**src/rtl/mem_arb_pkg.sv**
```systemverilog
// Shared types for the memory port arbiter: FSM state encoding and arbitration mode.
package mem_arb_pkg;

    typedef enum logic [1:0] {
        IDLE  = 2'd0,
        ISSUE = 2'd1,
        WAIT  = 2'd2,
        RESP  = 2'd3
    } arbState_t;

    typedef enum logic {
        ARB_FIXED = 1'b0,
        ARB_RR    = 1'b1
    } arbMode_t;

endpackage

```
**src/rtl/rr_arbiter.sv**
```systemverilog
// Winner selection: fixed priority from port 0, or round-robin starting after the last winner.
module rr_arbiter
    import mem_arb_pkg::*;
#(
    parameter int NUM_PORTS = 2,
    parameter int IDX_W     = (NUM_PORTS > 1) ? $clog2(NUM_PORTS) : 1
) (
    input  logic [NUM_PORTS-1:0] req,
    input  logic [IDX_W-1:0]     lastIdx,
    input  arbMode_t             mode,
    output logic [NUM_PORTS-1:0] grant,
    output logic [IDX_W-1:0]     grantIdx,
    output logic                 grantValid
);

    int               pos;
    logic [IDX_W-1:0] cand;

    always_comb begin
        grant      = '0;
        grantIdx   = '0;
        grantValid = 1'b0;
        pos        = 0;
        cand       = '0;
        for (int k = 0; k < NUM_PORTS; k++) begin
            // lastIdx + 1 + k never reaches 2*NUM_PORTS, so one subtraction wraps it
            if (mode == ARB_RR) begin
                pos = int'(lastIdx) + 1 + k;
                if (pos >= NUM_PORTS) pos = pos - NUM_PORTS;
            end else begin
                pos = k;
            end
            cand = IDX_W'(pos);
            if (!grantValid && req[cand]) begin
                grantValid  = 1'b1;
                grant[cand] = 1'b1;
                grantIdx    = cand;
            end
        end
    end

endmodule

```
**src/rtl/mem_port_arbiter.sv**
```systemverilog
// Shares one synchronous single-port RAM between NUM_PORTS requesters with
// waitrequest handshakes, optional wait states and fixed or round-robin arbitration.
module mem_port_arbiter
    import mem_arb_pkg::*;
#(
    parameter int       NUM_PORTS   = 2,
    parameter int       ADDR_W      = 12,
    parameter int       DATA_W      = 16,
    parameter int       WAIT_STATES = 0,
    parameter arbMode_t ARB_MODE    = ARB_RR
) (
    input  logic                              Clock,
    input  logic                              ResetN,
    input  logic [NUM_PORTS-1:0][ADDR_W-1:0]  PortAddr,
    input  logic [NUM_PORTS-1:0][DATA_W-1:0]  PortWData,
    input  logic [NUM_PORTS-1:0]              PortRead,
    input  logic [NUM_PORTS-1:0]              PortWrite,
    output logic [NUM_PORTS-1:0][DATA_W-1:0]  PortRData,
    output logic [NUM_PORTS-1:0]              PortWaitreq,
    output logic [ADDR_W-1:0]                 MemAddr,
    output logic [DATA_W-1:0]                 MemWData,
    output logic                              MemWrite,
    input  logic [DATA_W-1:0]                 MemRData
);

    localparam int IDX_W = (NUM_PORTS > 1) ? $clog2(NUM_PORTS) : 1;

    arbState_t                          state;
    logic [IDX_W-1:0]                   winner, rrPtr, grantIdx;
    logic [NUM_PORTS-1:0]               req, grant;
    logic                               grantValid;
    logic [ADDR_W-1:0]                  latAddr, selAddr;
    logic [DATA_W-1:0]                  latWData, selWData;
    logic                               latWrite, selWrite;
    logic [3:0]                         waitCnt;
    logic [NUM_PORTS-1:0][DATA_W-1:0]   rdataReg;

    assign req = PortRead | PortWrite;

    rr_arbiter #(
        .NUM_PORTS (NUM_PORTS),
        .IDX_W     (IDX_W)
    ) uArb (
        .req        (req),
        .lastIdx    (rrPtr),
        .mode       (ARB_MODE),
        .grant      (grant),
        .grantIdx   (grantIdx),
        .grantValid (grantValid)
    );

    always_comb begin
        selAddr  = '0;
        selWData = '0;
        for (int i = 0; i < NUM_PORTS; i++) begin
            if (grant[i]) begin
                selAddr  = selAddr  | PortAddr[i];
                selWData = selWData | PortWData[i];
            end
        end
        selWrite = |(grant & PortWrite);
    end

    always_ff @(posedge Clock or negedge ResetN) begin
        if (!ResetN) begin
            state    <= IDLE;
            winner   <= '0;
            rrPtr    <= IDX_W'(NUM_PORTS - 1);
            latAddr  <= '0;
            latWData <= '0;
            latWrite <= 1'b0;
            waitCnt  <= '0;
            rdataReg <= '0;
        end else begin
            case (state)
                IDLE: begin
                    if (grantValid) begin
                        winner   <= grantIdx;
                        rrPtr    <= grantIdx;
                        latAddr  <= selAddr;
                        latWData <= selWData;
                        latWrite <= selWrite;
                        state    <= ISSUE;
                    end
                end
                ISSUE: begin
                    waitCnt <= 4'(WAIT_STATES);
                    state   <= (WAIT_STATES == 0) ? RESP : WAIT;
                end
                WAIT: begin
                    waitCnt <= waitCnt - 4'd1;
                    if (waitCnt == 4'd1) state <= RESP;
                end
                RESP: begin
                    // A requester that dropped mid-access gets no data delivered
                    if (!latWrite && req[winner]) rdataReg[winner] <= MemRData;
                    state <= IDLE;
                end
                default: state <= IDLE;
            endcase
        end
    end

    assign MemAddr  = latAddr;
    assign MemWData = latWData;
    assign MemWrite = (state == ISSUE) && latWrite;

    // Read data is forwarded in the completing cycle so it is valid together with waitreq low
    always_comb begin
        PortWaitreq = '0;
        PortRData   = '0;
        for (int i = 0; i < NUM_PORTS; i++) begin
            PortWaitreq[i] = req[i] & ~((state == RESP) && (winner == IDX_W'(i)));
            PortRData[i]   = ((state == RESP) && (winner == IDX_W'(i)) && !latWrite && req[i])
                             ? MemRData : rdataReg[i];
        end
    end

endmodule

```
**config.mk**
```make
export PLATFORM = ihp-sg13g2
export DESIGN_NAME = mem_port_arbiter
export DESIGN_NICKNAME = d
export VERILOG_FILES = /design/src/rtl/mem_arb_pkg.sv /design/src/rtl/rr_arbiter.sv /design/src/rtl/mem_port_arbiter.sv
export SDC_FILE = /design/constraint.sdc
export NUM_CORES = 1
export LEC_CHECK = 0
export BUFFER_PORTS_ARGS = -buffer_cell sg13g2_buf_2
export CORE_MARGIN = 24
export CORE_UTILIZATION = 45
export CTS_BUF_LIST = sg13g2_buf_4
export DETAILED_ROUTE_END_ITERATION = 8
export GPL_TIMING_DRIVEN = 0
export PLACE_DENSITY = 0.76
export SYNTH_ARGS = -nofsm -noshare
export SYNTH_HDL_FRONTEND = slang
export SYNTH_SLANG_ARGS = --single-unit
export TNS_END_PERCENT = 5
```
**constraint.sdc**
```tcl
create_clock -name Clock -period 3.51 [get_ports Clock]
set_clock_uncertainty 0.15 [all_clocks]
set_input_delay 0.702 -clock Clock [delete_from_list [all_inputs] [get_ports Clock]]
set_output_delay 0.702 -clock Clock [all_outputs]
set_load 0.1 [all_outputs]
```
==> flow_metrics.py <==
metrics = {
    "pwr": {
        "ir_worst_vdd_uv": 6508,
        "p_leak_nw": 323.7,
        "p_sw_mw": 2.079,
        "pwr-share-seq_pct": 38.9,
        "power_mw": 4.403,
        "p_clk_share_pct": 8.5,
        "p_comb_share_pct": 52.6,
        "swShare_pct": 47.22,
        "p_int_mw": 2.323,
        "power_density_mw_per_mm2": 611.7,
    },
    "global_routing": {
        "top_usage_layer": "Metal2",
        "track_usage_pct": 7.465,
        "antenna_found_initial": 0,
        "grt_overflow_total": 0,
        "metal3_usage_pct": 12.08,
        "grt_max_degree": 17,
        "grt_pass1_vias": 2831,
        "metal2_usage_pct": 18.35,
        "grt_pass1_wl_um": 19890,
        "gr-usage-metal4_pct": 0.1488,
    },
    "cts": {
        "cts.sinks": 69,
        "cts_buffers": 17,
        "cts_tree": "built",
        "ctsRootBufferMaster": "buf_4",
        "clk_latency_ps": 280,
        "htree_levels": 4,
        "cts_setup_buffers": 0,
        "cts.clk_slew.worst_paths_ps": 40,
        "ctsHoldBuffers": 0,
        "cts_resized": 0,
        "clockBufferDepth": 2,
    },
    "layout": {
        "antennaDiodeCount": 0,
        "seq_area_mm2": 0.003380,
        "syn_to_final_growth_pct": 32.85,
        "fillCellCount": 587,
        "drive_gt1_share_pct": 37.64,
        "fin_area_mm2": 0.007198,
        "multiInputGateArea_mm2": 0.001823,
        "fin_nets": 518,
    },
    "detailed_routing": {
        "drc": 0,
        "via_per_inst": 5.771,
        "ant_nets": 0,
        "drtIter0Drc": 166,
        "via_count": 2591,
        "drtPass1Iterations": 4,
        "wl_per_cell_um": 30.26,
        "wl_um": 13590,
    },
    "worst_setup_path": {
        "startpoint_type": "primary input",
        "cp_max_fo": 8,
        "cp_cell_sequence": "buf_2 > nor2_1 > nor4_2 > buf_8 > buf_1 > mux2_1 > buf_2",
        "endpoint": "PortRData[8]",
        "reg2reg_slack_ps": 1630,
        "slowest_delay_ps": 420,
        "reg2reg_from": "state[0]$_DFFE_PN0P_",
        "critPathLaunch": "PortWrite[0]",
        "critPathCaptureType": "primary output",
        "worst_ep_required_time_ps": 2660,
        "cp.depth": 7,
        "crit_buf_inv": 4,
        "path_class": "primary input to primary output",
        "crit_family": "buffers and inverters",
        "worstPathArrival_ps": 2140,
        "cpMaxStageDelayCell": "nor4_2",
        "cp_common_cell": "buf_2",
        "r2r-end": "rdataReg[16]$_DFFE_PN0P_",
        "rr_worst_depth": 7,
    },
    "logic_synthesis": {
        "ys_top_cells_by_area": "dfrbpq_1 62%, mux2_1 9.4%, a22oi_1 5.8%",
        "yosysWarnings": 1,
        "synthFlopType": "dfrbpq_1",
        "synth.top_cell.area_share_pct": 62.40,
        "synth_cells": 253,
        "synth_nets": 331,
        "avgSynthCellArea_um2": 21.41,
        "synthesis.area_mm2": 0.005418,
        "synth_common_cells": "69 x dfrbpq_1, 34 x nor2_1, 31 x a21oi_1, 29 x a22oi_1, 28 x mux2_1",
        "ys_ff_latch": 69,
        "seq_area_frac_synth_pct": 62.40,
        "yosysMostFrequentCell": "dfrbpq_1",
        "synth_cell_type_count": 25,
        "synth_top_area_cell": "dfrbpq_1",
    },
    "run_status": {
        "violations": "fanout limit",
        "status": "complete, but fails checks",
    },
    "floorplan": {
        "io_pins": 141,
        "start_util_pct": 46.77,
        "die_w_um": 157.7,
        "die_h_um": 157.7,
        "dieArea_mm2": 0.02488,
        "rows": 28,
        "n_tap_cell": 0,
        "coreArea_mm2": 0.01158,
    },
    "hold_path": {
        "hold_class": "flip-flop to flip-flop",
        "whs_path_depth": 2,
    },
    "sta": {
        "slew_headroom_pct": 79.09,
        "setup_ws_ps": 516.7,
        "grt_setup_unrepaired": "no",
        "drv_slew": 0,
        "period_share_pct": 85.28,
        "final.min_clock_period_ps": 2993,
        "hold_ws_ps": 155.2,
        "worstMarginPinSlew_ps": 524.4,
        "drv_fanout": 1,
        "hold_viol": 0,
        "finalSetupViolCount": 0,
        "fmax_mhz": 334.1,
        "fin_setup_tns_ps": 0,
    },
    "placed_design": {
        "port_buffers": 140,
        "gp_congestion": 0.5807,
        "dp_slack_ps": 470.2,
        "placed_cell_area_mm2": 0.006884,
        "hpwl_um": 11240,
    },
    "flow_run": {
        "drv_cap": 0,
    },
}
how the worst min path moves through the flow:
stage,start,endpoint,slack (ps)
final,MemAddr[8]$_DFFE_PN0P_,MemAddr[8]$_DFFE_PN0P_,160
after global routing,MemWData[3]$_DFFE_PN0P_,MemWData[3]$_DFFE_PN0P_,170
after CTS,MemWData[3]$_DFFE_PN0P_,MemWData[3]$_DFFE_PN0P_,160
after detailed placement,MemAddr[1]$_DFFE_PN0P_,MemAddr[1]$_DFFE_PN0P_,140
after global placement,MemWData[0]$_DFFE_PN0P_,MemWData[0]$_DFFE_PN0P_,140
after floorplan,waitCnt[3]$_DFFE_PN0P_,waitCnt[3]$_DFFE_PN0P_,140
per-stage QoR:
stage | instances | util (%)
6_report | 449 | 62.14
5_1_grt | 449 | 62.14
4_1_cts | 448 | 62.08
3_5_place_dp | 420 | 59.43
3_3_place_gp | 393 | 57.74
2_1_floorplan | 253 | -
per-layer routing:
layer,up-vias,routed length [µm]
Metal2,1183,7000
Metal1,1348,-
Metal5,-,0
Metal3,60,6297
Metal4,0,288
worst register-to-register path, stage by stage, from the launching register on:
cell,delay [ps]
dfrbpq_1,230
buf_16,100
buf_1,150
nand3_1,160
nor3_2,330
buf_8,170
buf_1,230
mux2_1,240
power groups by stage:
stage / combinational [mW] / sequential, mW / clock [mW]
2_1_floorplan: 1.28 / 2.24 / 0
3_3_place_gp: 2.26 / 1.71 / 0
3_5_place_dp: 2.32 / 1.73 / 0
4_1_cts: 2.33 / 1.71 / 0.381
5_1_grt: 2.43 / 1.74 / 0.418
6_report: 2.32 / 1.71 / 0.373
state kept, by name, summed over array words and instances, names as in the netlist:
register,flops
rdataReg,32
MemWData,16
rrPtr,1
winner,1
waitCnt,4
latWrite,1
state,2
MemAddr,12
layout make-up:
type / count / area share [%]
Clock inverter: 11 / 0.8319
Sequential cell: 69 / 46.96
Multi-Input combinational cell: 163 / 25.33
Timing Repair Buffer: 168 / 20.47
Buffer: 16 / 2.596
Inverter: 5 / 0.3781
Clock buffer: 17 / 3.428
cells by family (layout without fill, tap and decap cells):
group	Yosys count	after routing	share of synthesized area, %
multiplexers	34	34	11.59
flip-flops	69	69	62.40
buffers and inverters	21	217	3.953
AND/OR/NAND/NOR	59	59	9.044
XOR/XNOR	1	1	0.2680
AO/OA/AOI/OAI	69	69	12.74
layout by cell type, fill, tap and decap left out:
| cell type | Yosys | routed |
|---|---|---|
| nor3_1 | 4 | 4 |
| dfrbpq_1 | 69 | 69 |
| nand2b_1 | 1 | 1 |
| buf_1 | 13 | 41 |
| xor2_1 | 1 | 1 |
| nor4_2 | 1 | 1 |
| buf_8 | 2 | 2 |
| mux2_2 | 6 | 6 |
| nor4_1 | 2 | 2 |
| nor2_1 | 34 | 34 |
| nand3_1 | 4 | 4 |
| nand2_1 | 6 | 6 |
| a21o_1 | 2 | 2 |
| a22oi_1 | 29 | 29 |
| buf_4 | 0 | 17 |
| buf_2 | 0 | 140 |
| buf_16 | 1 | 1 |
| nor3_2 | 1 | 1 |
| and2_1 | 2 | 2 |
| mux2_1 | 28 | 28 |
| nor2b_1 | 1 | 1 |
| a21oi_1 | 31 | 31 |
| or2_1 | 2 | 2 |
| nand3b_1 | 1 | 1 |
| o21ai_1 | 6 | 6 |
| a21oi_2 | 1 | 1 |
| inv_1 | 5 | 16 |
Note: power is estimated with default switching activity, not from simulation.
